`config.mk`:
```
export PLATFORM = ihp-sg13g2
export DESIGN_NAME = regfile_dump_ctrl
export DESIGN_NICKNAME = d
export VERILOG_FILES = /design/src/rtl/regfile_dump_ctrl.sv
export SDC_FILE = /design/constraint.sdc
export NUM_CORES = 1
export LEC_CHECK = 0
export BUFFER_PORTS_ARGS = -buffer_cell sg13g2_buf_2
export CORE_MARGIN = 20
export CORE_UTILIZATION = 42
export DETAILED_ROUTE_END_ITERATION = 16
export GPL_TIMING_DRIVEN = 0
export HOLD_SLACK_MARGIN = 0.12
export PLACE_DENSITY_LB_ADDON = 0.08
export SLEW_MARGIN = 30
export SYNTH_ARGS = -nofsm -noshare
export SYNTH_HDL_FRONTEND = slang
export SYNTH_SLANG_ARGS = --single-unit
```
`constraint.sdc`:
```
create_clock -name i_clk -period 2.4 [get_ports i_clk]
set_input_delay 0.12 -clock i_clk [delete_from_list [all_inputs] [get_ports i_clk]]
set_output_delay 0.12 -clock i_clk [all_outputs]
set_load 0.005 [all_outputs]
```
`src/rtl/regfile_dump_ctrl.sv`:
```
// regfile_dump_ctrl: streams every register of a halted pipeline out as LSB-first bytes to a UART transmitter
module regfile_dump_ctrl #(
    parameter int LEN     = 32,
    parameter int NB_REG  = 32,
    parameter int NB_ADDR = 5
) (
    input  logic               i_clk,
    input  logic               i_rst,
    input  logic               i_start,
    input  logic               i_halted,
    output logic [NB_ADDR-1:0] o_rf_addr,
    input  logic [LEN-1:0]     i_rf_data,
    output logic [7:0]         o_tx_data,
    output logic               o_tx_valid,
    input  logic               i_tx_ready,
    output logic               o_busy,
    output logic               o_done
);
    localparam int NBYTE = LEN / 8;
    localparam int BW    = (NBYTE > 1) ? $clog2(NBYTE) : 1;

    typedef enum logic [1:0] {IDLE, LOAD, SEND, DONE} state_t;

    state_t             state_q, state_d;
    logic [NB_ADDR-1:0] word_q, word_d;
    logic [BW-1:0]      byte_q, byte_d;
    logic [LEN-1:0]     shift_q, shift_d;

    // Next-state: load a word, shift it out a byte per handshake, advance until the last register is sent
    always_comb begin
        state_d = state_q;
        word_d  = word_q;
        byte_d  = byte_q;
        shift_d = shift_q;
        case (state_q)
            IDLE: if (i_start && i_halted) begin
                state_d = LOAD;
                word_d  = '0;
            end
            LOAD: begin
                shift_d = i_rf_data;
                byte_d  = '0;
                state_d = SEND;
            end
            SEND: if (i_tx_ready) begin
                shift_d = shift_q >> 8;
                byte_d  = byte_q + 1'b1;
                if (byte_q == BW'(NBYTE - 1)) begin
                    if (word_q == NB_ADDR'(NB_REG - 1)) begin
                        state_d = DONE;
                    end else begin
                        word_d  = word_q + 1'b1;
                        state_d = LOAD;
                    end
                end
            end
            DONE: begin
                word_d  = '0;
                state_d = IDLE;
            end
            default: state_d = IDLE;
        endcase
    end

    // State register with synchronous active-low reset that aborts any dump in progress
    always_ff @(posedge i_clk) begin
        if (!i_rst) begin
            state_q <= IDLE;
            word_q  <= '0;
            byte_q  <= '0;
            shift_q <= '0;
        end else begin
            state_q <= state_d;
            word_q  <= word_d;
            byte_q  <= byte_d;
            shift_q <= shift_d;
        end
    end

    assign o_rf_addr  = word_q;
    assign o_tx_data  = shift_q[7:0];
    assign o_tx_valid = (state_q == SEND);
    assign o_busy     = (state_q != IDLE);
    assign o_done     = (state_q == DONE);
endmodule

```
==> results of run 1 <==
==> cell type report <==
| type | count | area [um2] | area share |
|---|---|---|---|
| multi-input cells | 173 | 1810 | 0.333 |
| inverters | 14 | 76.2 | 0.0140 |
| clock inverters | 7 | 38.1 | 0.00702 |
| clock buffers | 9 | 131 | 0.0241 |
| repair buffers | 79 | 758 | 0.140 |
| plain buffers | 24 | 310 | 0.0572 |
| flip-flops and latches | 41 | 2010 | 0.370 |
| tie cells | 41 | 298 | 0.0548 |
==> path summary, 6_finish.rpt <==
path | to | cells past startpoint | start
min reg2reg | shift_q[5] | 2 | shift_q[5]
max reg2reg | o_rf_addr[2] | 10 | state_q[1]
max | o_rf_addr[2] | 10 | state_q[1]
min | o_rf_addr[3] | 3 | i_rst
==> placed cells by master, fill, tap and decap left out <==
| cell type | Yosys | routed |
|---|---|---|
| dfrbpq_1 | 41 | 41 |
| and3_1 | 2 | 2 |
| nand2b_1 | 6 | 6 |
| and2_1 | 5 | 5 |
| a21o_1 | 2 | 2 |
| buf_16 | 1 | 1 |
| nor3_1 | 25 | 25 |
| o21ai_1 | 14 | 14 |
| buf_2 | 1 | 53 |
| or4_1 | 1 | 1 |
| nand4_1 | 3 | 3 |
| nor2b_2 | 1 | 1 |
| buf_4 | 2 | 11 |
| nor2_1 | 31 | 31 |
| and4_1 | 1 | 1 |
| inv_1 | 14 | 21 |
| buf_8 | 5 | 5 |
| nand2_1 | 12 | 12 |
| tiehi | 1 | 41 |
| mux2_1 | 24 | 24 |
| nand3b_1 | 2 | 2 |
| a221oi_1 | 9 | 9 |
| buf_1 | 15 | 32 |
| nor2b_1 | 25 | 25 |
| nand2b_2 | 1 | 1 |
| dlygate4sd3_1 | 0 | 10 |
| a21oi_1 | 9 | 9 |
==> registers in the layout, summed over array words and instances (netlist names) <==
signal	count
shift_q	32
state_q	2
o_rf_addr	5
byte_q	2
==> where the power goes <==
part           switching [mW]  internal, mW
registers              0.0147         0.978
logic                  0.0975         0.125
clock network           0.169         0.147
==> routing by layer <==
layer / vias up / GRT usage / wire length (um)
Metal5: - / 0 / 0
Metal4: 0 / 0 / 63
Metal3: 14 / 0.102 / 4010
Metal2: 840 / 0.149 / 4550
Metal1: 1105 / - / -
==> worst reg2reg max path: stages, from the launching register on <==
cell	delay (ns)
dfrbpq_1	0.19
buf_8	0.07
buf_1	0.16
nand2b_2	0.10
buf_4	0.10
buf_1	0.19
buf_4	0.14
buf_1	0.19
nor2_1	0.19
nand3b_1	0.12
a21oi_1	0.08
==> stage by stage <==
step / setup WS, ns / power, mW / utilization
after global routing: 0.619 / 1.59 / 0.575
after detailed placement: 0.753 / 1.22 / 0.540
after floorplan: 1.43 / 1.15 / -
after CTS: 0.733 / 1.54 / 0.575
after global placement: 1.27 / 1.20 / 0.527
final: 0.738 / 1.53 / 0.575
==> cells in the mapped netlist, types with 6 or more instances <==
master / n
a21oi_1: 9
nor2b_1: 25
inv_1: 14
o21ai_1: 14
mux2_1: 24
dfrbpq_1: 41
nor2_1: 31
nand2b_1: 6
a221oi_1: 9
nand2_1: 12
nor3_1: 25
buf_1: 15
==> logic make-up after synthesis <==
kind of cell	Yosys count
simple gates	115
flops	41
mux	24
compound gates	34
buf+inv	38
other cells	1
==> timing repair <==
item	in CTS	in global routing
endpoints found under the setup margin	0	0
endpoints found under the hold margin	8	0
setup buffers	0	0
hold buffers	10	0
==> results.py, run 1 <==
metrics = {
    "clocking": {
        "clkLatencyLatePin_ns": 0.23,
        "cts_sinks": 41,
        "h-tree-depth": 3,
        "cts_made_buffers": 9,
        "post_cts_resized": 0,
        "clk_path_buf_depth": 2,
        "cts_tree": "built",
        "clkTransAtPathRegs_ns": 0.05,
        "cts_root_buf": "buf_4",
    },
    "run_status": {
        "outcome": "finished, final reports clean",
    },
    "detailed_routing": {
        "wire_per_inst_um": 22.2,
        "drc": 0,
        "final_antenna_net_count": 0,
        "drt-initial-drc-count": 97,
        "vias_per_cell": 5.05,
        "via_count": 1959,
        "drt_first_pass_iters": 4,
        "wl_mm": 8.62,
    },
    "synthesis": {
        "ys_seq_elements": 41,
        "netlist.area_leader.share": 0.477,
        "ys_seq_area_frac": 0.477,
        "yosysWarnings": 1,
        "synthFlopType": "dfrbpq_1",
        "netlist_area_mm2": 0.00421,
        "synthTopCellsByArea": "dfrbpq_1 (48%), mux2_1 (10%), nor2b_1 (5.4%)",
        "yosys.area.top_type": "dfrbpq_1",
        "synth-xor-area-share": 0,
        "avgSynthCellArea_um2": 16.6,
        "synth_comb_area_leader": "simple AND/OR/NAND/NOR gates",
        "yosys.area_share.simple": 0.239,
        "synth_mux_area_frac": 0.103,
        "synth_compound_area_frac": 0.0867,
        "syn_inst": 253,
        "synth_cell_types": 26,
    },
    "global_route": {
        "grtUsageTotal": 0.0613,
        "grt_pass1_wl_mm": 13.2,
        "first_global_vias": 2083,
        "antenna_found_initial": 0,
        "grt_start_max_net_pins": 9,
        "gr-total-overflow": 0,
    },
    "sta": {
        "finalHoldViolations": 0,
        "finalCriticalPeriod_ns": 1.66,
        "fin_crit_sh": 0.692,
        "fin_skew_ns": 0.00389,
        "max-slew-margin-rel": 0.819,
        "whs_ns": 0.136,
        "rsz0062_at_grt": "false",
        "tightest_slew_ns": 0.454,
        "drv_fanout": 0,
        "tns_ns": 0,
        "report.final.slew_viol_count": 0,
        "setup_viol": 0,
        "fmax_mhz": 602,
    },
    "worst_setup_path": {
        "critical_path_class": "flop to flop",
        "startpoint_type": "flop",
        "crit_path_cell_trace": "buf_8 > buf_1 > nand2b_2 > buf_4 > buf_1 > buf_4 > buf_1 > nor2_1 > nand3b_1 > a21oi_1",
        "cp.required_ns": 2.50,
        "arrival_ns": 1.76,
        "crit_path_frequent_cell": "buf_1",
        "path_buf_inv": 6,
        "cp_top_family": "buffers and inverters",
        "path_max_fanout": 8,
        "crit_path_end_kind": "flop",
        "slowest_stage": "dfrbpq_1",
        "max_stage_delay_ns": 0.19,
        "r2r_setup_slack_ns": 0.74,
    },
    "die": {
        "num_rows": 25,
        "tapcell.inserted": 0,
        "dieWidth_um": 140,
        "core_mm2": 0.00943,
        "start_util": 0.446,
        "dieArea_mm2": 0.0196,
        "dieHeight_um": 140,
        "pin_count": 53,
    },
    "layout": {
        "fin_area_mm2": 0.00543,
        "drive_gt1_frac": 0.186,
        "areaGrowthSynthToFinish_pct": 28.9,
        "final_cells": 388,
        "antenna_cells": 0,
        "n_fill_cell": 555,
        "nets": 420,
    },
    "place": {
        "dp.cells": 362,
        "place.gp.congestion": 0.497,
        "numPortBuffers": 52,
        "placed_cell_area_mm2": 0.00509,
        "dpl.hpwl_mm": 6.66,
    },
    "power_and_ir_drop": {
        "ir_drop_mv": 2.05,
        "p_leak_nw": 273,
        "p_per_area_mw_per_mm2": 282,
    },
    "flow_run": {
        "maxCapViolCount": 0,
    },
    "hold_path": {
        "hp-class": "input port to flop",
    },
}
No activity file was read; power rests on OpenSTA's default activity.
==> run 2, diff against run 1 <==
Settings changed: ABC_AREA set to 1.
Clock period 2.4 ns to 1.55 ns, I/O delays scaled along.
==> run 2 against run 1 <==
Flip-flop and latch count stayed put. Critical path depth is 2 lower. First-iteration DRC count is 22% lower. Non-clock buffer count is 24 higher. Register-to-register slack worse by 0.40 ns. Global-route usage is 0.72 points higher. Sequential share of layout area is 0.37 points lower. Worst hold slack better by 0.035 ns. Clock power is 51% higher. Sequential power is 77% higher. Largest cell class unchanged. Largest power group unchanged. Highest routed layer unchanged.
==> results.py, run 2 <==
metrics = {
    "run_status": {
        "outcome": "finished, final reports clean",
    },
    "worst_setup_path": {
        "endpoint": "shift_q[23]",
        "arrival_ns": 1.35,
        "critical_path_class": "input port to flop",
        "crit_path_cell_trace": "dlygate4sd3_1 > buf_2 > buf_1 > buf_1 > buf_1 > buf_1 > o21ai_1 > a21oi_1",
        "r2r_cells": 11,
        "slowest_stage": "dlygate4sd3_1",
        "r2r-start": "state_q[0]",
        "r2r-end": "shift_q[20]",
        "crit_path_end_kind": "flop",
        "max_stage_delay_ns": 0.35,
        "startpoint_type": "input port",
        "cp.required_ns": 1.65,
        "r2r_setup_slack_ns": 0.34,
        "path_max_fanout": 8,
        "critPathLaunch": "i_rst",
        "crit_path_frequent_cell": "buf_1",
    },
    "die": {
        "num_rows": 24,
        "pin_count": 53,
        "tapcell.inserted": 0,
        "dieArea_mm2": 0.0185,
        "start_util": 0.447,
        "dieHeight_um": 136,
        "core_mm2": 0.00867,
        "dieWidth_um": 136,
    },
    "clocking": {
        "cts_setup_buffers": 0,
        "clkTransAtPathRegs_ns": 0.04,
        "clkLatencyLatePin_ns": 0.23,
        "cts_made_buffers": 9,
        "clk_path_buf_depth": 2,
        "cts_root_buf": "buf_4",
        "h-tree-depth": 3,
        "cts_tree": "built",
        "cts_sinks": 41,
    },
    "sta": {
        "tightest_slew_ns": 0.218,
        "report.final.slew_viol_count": 0,
        "fin_crit_sh": 0.809,
        "tns_ns": 0,
        "rsz0062_at_grt": "false",
        "max-slew-margin-rel": 0.913,
        "fmax_mhz": 798,
        "finalHoldViolations": 0,
        "setup_ws_ns": 0.297,
        "setup_viol": 0,
        "drv_fanout": 0,
        "fin_skew_ns": 0.00420,
        "finalCriticalPeriod_ns": 1.25,
    },
    "power_and_ir_drop": {
        "swShare": 0.234,
        "seqPwrFrac": 0.587,
        "ir_drop_mv": 4.11,
        "pwr-share-clk": 0.159,
        "p_per_area_mw_per_mm2": 547,
        "total_power_mw": 3.00,
        "switchingPower_mw": 0.700,
        "p_int_mw": 2.30,
        "comb_power_share": 0.254,
        "p_leak_nw": 229,
    },
    "layout": {
        "layout_commonest_cell": "buf_2",
        "finalCoreUtilization": 0.632,
        "final_cells": 404,
        "drive_gt1_frac": 0.196,
        "layout_common_cells": "buf_2 (56), a21oi_1 (53), dfrbpq_1 (41), tiehi (41), dlygate4sd3_1 (34)",
        "nets": 436,
        "antenna_cells": 0,
        "top_register": "shift_q",
        "n_fill_cell": 474,
        "areaGrowthSynthToFinish_pct": 41.3,
        "largest_reg_flops": 32,
    },
    "synthesis": {
        "yosysWarnings": 1,
        "netlist.area_leader.share": 0.518,
        "netlist_area_mm2": 0.00388,
        "ys_seq_elements": 41,
        "yosys.cell_count.top_type": "a21oi_1",
        "yosys.area.top_type": "dfrbpq_1",
        "syn_inst": 246,
        "synthTopCellsByArea": "dfrbpq_1 (52%), a21oi_1 (12%), nor2b_1 (6.6%)",
        "synth.top_cells.by_count": "a21oi_1 (53), dfrbpq_1 (41), nor2b_1 (28), o21ai_1 (28)",
        "avgSynthCellArea_um2": 15.8,
        "ys_seq_area_frac": 0.518,
        "synth_cell_types": 21,
        "synthFlopType": "dfrbpq_1",
    },
    "flow_run": {
        "maxCapViolCount": 0,
    },
    "detailed_routing": {
        "vias_per_cell": 5.17,
        "wl_metal2_mm": 4.77,
        "drc": 0,
        "via_count": 2090,
        "wl_mm": 8.66,
        "final_antenna_net_count": 0,
        "wire_per_inst_um": 21.4,
        "drt_first_pass_iters": 4,
        "wl_metal4_um": 185,
        "drt-initial-drc-count": 76,
        "dr_wl_metal3_mm": 3.70,
    },
    "place": {
        "dp.cells": 354,
        "place_ws_ns": 0.367,
        "place.gp.congestion": 0.508,
        "dpl.hpwl_mm": 6.77,
        "numPortBuffers": 52,
    },
    "global_route": {
        "antenna_found_initial": 0,
        "grtUsageTotal": 0.0685,
        "first_global_vias": 2147,
        "grt_pass1_wl_mm": 13.7,
        "grt_start_max_net_pins": 9,
        "gr-total-overflow": 0,
    },
    "hold_path": {
        "hp-class": "input port to flop",
    },
}
## run 2: how the worst min path moves through the flow
stage	start	endpoint	slack (ns)	depth (start not counted)
2_1_floorplan	i_rst	o_rf_addr[4]	0.20	2
6_report	i_start	state_q[1]	0.17	5
4_1_cts	i_halted	state_q[1]	0.16	5
3_3_place_gp	i_rf_data[27]	shift_q[27]	0.27	3
5_1_grt	i_halted	state_q[1]	0.19	5
3_5_place_dp	i_rf_data[27]	shift_q[27]	0.28	3
## run 2: logic make-up after synthesis
| logic type | share of synthesized area |
|---|---|
| compound gates | 0.219 |
| simple gates | 0.168 |
| flops | 0.518 |
| buf+inv | 0.0927 |
| other cells | 0.00187 |
## run 2: area by class of cell
type                       count  area (um2)  share of cell area
multi-input combinational    167        1500               0.274
timing repair buffer         102        1140               0.209
inverter                      12        88.9              0.0162
clock inverter                 7        38.1             0.00695
clock buffer                   9         131              0.0238
tie                           41         298              0.0543
buffer                        25         270              0.0493
sequential                    41        2010               0.367
## run 2: critical path, delay by kind of cell
family / cells / cell delay [ns]
AO/OA/AOI/OAI: 2 / 0.19
buffers and inverters: 6 / 1.09
## run 2: power by group through the flow
stage               Sequential [mW]  Clock [mW]  Combinational [mW]
finish                         1.76       0.476               0.762
floorplan                      1.75           0               0.480
CTS                            1.76       0.493               0.763
global route                   1.77       0.526               0.843
global placement               1.78           0               0.657
detailed placement             1.78           0               0.707
## run 2: what timing repair did
| action | in CTS | in global routing |
|---|---|---|
| gates resized for setup | 0 | 0 |
| hold buffers | 34 | 0 |
| endpoints found under the hold margin | 36 | 0 |
## run 2: per-stage QoR
| stage | cell area, um2 | hold WS, ns |
|---|---|---|
| global placement | 4640 | 0.271 |
| finish | 5480 | 0.171 |
| CTS | 5480 | 0.156 |
| detailed placement | 4760 | 0.277 |
| global route | 5480 | 0.191 |
| floorplan | 4170 | 0.200 |
## run 2: layer usage
layer,track usage,part of all wire
Metal2,0.185,0.55
Metal3,0.0994,0.43
Metal4,0,0.021
Metal5,0,0
==> run 3, diff against run 2 <==
Clock period 1.55 ns to 1.09 ns, I/O delays scaled along.
==> run 3 against run 2 <==
Count of clock-buffer cells in the layout unchanged. Global-route usage up 0.062 points. First-iteration DRC count up 11%. Total power up 48%. Combinational power up 65%. Routed wire length up 4.9%. Critical path depth up 1. Clock power up 43%. Die area unchanged. Largest power group unchanged.
==> results.py, run 3 (synthesis gave the netlist of run 2 again) <==
metrics = {
    "die": {
        "dieHeight_um": 136,
        "start_util": 0.447,
        "pin_count": 53,
        "dieArea_mm2": 0.0185,
        "num_rows": 24,
        "tapcell.inserted": 0,
        "core_mm2": 0.00867,
        "dieWidth_um": 136,
    },
    "layout": {
        "largest_reg_flops": 32,
        "nets": 450,
        "areaGrowthSynthToFinish_pct": 48.0,
        "top_register": "shift_q",
        "multi_input_area_mm2": 0.00151,
        "layout_commonest_cell": "buf_2",
        "drive_gt1_frac": 0.230,
        "seq_area_mm2": 0.00201,
        "antenna_cells": 0,
        "n_fill_cell": 461,
        "layout_common_cells": "buf_2 (61), a21oi_1 (53), tiehi (41)",
    },
    "power_and_ir_drop": {
        "ir_drop_mv": 6.97,
        "p_leak_nw": 219,
        "p_per_area_mw_per_mm2": 775,
    },
    "sta": {
        "finalHoldViolations": 0,
        "report.final.slew_viol_count": 0,
        "fmax_mhz": 943,
        "drv_fanout": 0,
        "tightest_slew_ns": 0.206,
        "fin_crit_sh": 0.973,
        "setup_ws_ns": 0.0291,
        "max-slew-margin-rel": 0.918,
        "rsz0062_at_grt": "true",
        "finalCriticalPeriod_ns": 1.06,
        "setup_viol": 0,
        "fin_skew_ns": 0.00463,
        "whs_ns": 0.125,
    },
    "global_route": {
        "first_global_vias": 2172,
        "grt_pass1_wl_mm": 13.8,
        "grtUsageTotal": 0.0691,
        "gr-total-overflow": 0,
        "antenna_found_initial": 0,
        "grt_start_max_net_pins": 9,
    },
    "run_status": {
        "outcome": "finished, final reports clean",
    },
    "worst_setup_path": {
        "startpoint_type": "flop",
        "r2r-end": "o_rf_addr[1]",
        "arrival_ns": 1.16,
        "r2r_cells": 9,
        "crit_path_cell_trace": "inv_4 > nand2_2 > buf_8 > inv_8 > buf_1 > nand3_1 > nand2_1 > nand2_1 > a21oi_2",
        "crit_path_end_kind": "flop",
        "cp.required_ns": 1.19,
        "r2r_setup_slack_ns": 0.03,
        "max_stage_delay_ns": 0.20,
        "critical_path_class": "flop to flop",
        "r2r-start": "state_q[0]",
        "path_max_fanout": 8,
        "critPathLaunch": "state_q[0]",
        "crit_path_frequent_cell": "nand2_1",
        "slowest_stage": "dfrbpq_2",
    },
    "detailed_routing": {
        "dr_wl_metal3_mm": 3.75,
        "drt_first_pass_iters": 4,
        "vias_per_cell": 5.15,
        "drt-initial-drc-count": 84,
        "wire_per_inst_um": 21.7,
        "wl_metal4_um": 207,
        "via_count": 2154,
        "drc": 0,
        "final_antenna_net_count": 0,
        "wl_mm": 9.08,
        "wl_metal2_mm": 5.13,
    },
    "clocking": {
        "cts_made_buffers": 9,
        "cts_sinks": 41,
        "clkTransAtPathRegs_ns": 0.04,
        "cts_root_buf": "buf_4",
        "clkLatencyLatePin_ns": 0.23,
        "h-tree-depth": 3,
        "cts_tree": "built",
        "clk_path_buf_depth": 2,
    },
    "flow_run": {
        "maxCapViolCount": 0,
    },
    "hold_path": {
        "min_delay_path_depth": 5,
        "min-delay-start": "i_halted",
        "hp-class": "input port to flop",
        "whs_endpoint": "state_q[1]",
    },
    "place": {
        "dpl.hpwl_mm": 6.77,
        "place.gp.congestion": 0.508,
        "place_ws_ns": -0.0930,
        "numPortBuffers": 52,
    },
}
run 3: cell type report:
class,instances,share of cell area
plain buffers,25,0.0509
clock buffers,9,0.0228
clock inverters,7,0.00664
inverters,12,0.0155
multi-input cells,167,0.264
flip-flops and latches,41,0.351
tie cells,41,0.0518
repair buffers,116,0.238
run 3: timing repair:
| action | 4_1_cts | 5_1_grt |
|---|---|---|
| resized for setup | 10 | 18 |
| setup endpoints to repair | 38 | 36 |
| setup buffers | 1 | 11 |
| pin swaps | 3 | 9 |
| gates cloned | 0 | 0 |
| hold buffers | 36 | 0 |
| hold endpoints to repair | 37 | 0 |
run 3: how the worst max path moves through the flow:
| stage | cells past startpoint | endpoint |
|---|---|---|
| floorplan | 10 | shift_q[10] |
| global placement | 7 | o_rf_addr[1] |
| detailed placement | 11 | shift_q[20] |
| CTS | 9 | shift_q[14] |
| global route | 9 | o_rf_addr[2] |
| finish | 9 | o_rf_addr[1] |
run 3: power breakdown:
part | internal [mW] | switching (mW) | total, mW
combinational | 0.679 | 0.583 | 1.26
sequential | 2.41 | 0.0979 | 2.50
clock | 0.323 | 0.356 | 0.679
run 3: critical path: cells and delay by family (launching register included):
family | cells | cell delay, ns
buffers and inverters | 4 | 0.27
and+or+nand+nor | 4 | 0.42
AOI/OAI and AO/OA | 1 | 0.06
DFF | 1 | 0.20
run 3: routing by layer:
| layer | vias up | global-route usage | part of all wire |
|---|---|---|---|
| Metal4 | 0 | 0 | 0.023 |
| Metal5 | - | 0 | 0 |
| Metal1 | 1163 | - | - |
| Metal2 | 957 | 0.188 | 0.56 |
| Metal3 | 34 | 0.0994 | 0.41 |
run 3: metrics by stage:
step / instance area (um2) / instances / setup TNS [ns] / util / total power [mW]
CTS: 5550 / 407 / 0 / 0.640 / 4.33
finish: 5740 / 418 / 0 / 0.662 / 4.45
floorplan: 4170 / 286 / 0 / - / 3.18
detailed placement: 4760 / 354 / -1.52 / 0.549 / 3.53
global placement: 4640 / 338 / 0 / 0.535 / 3.46
global route: 5740 / 418 / -0.103 / 0.662 / 4.65
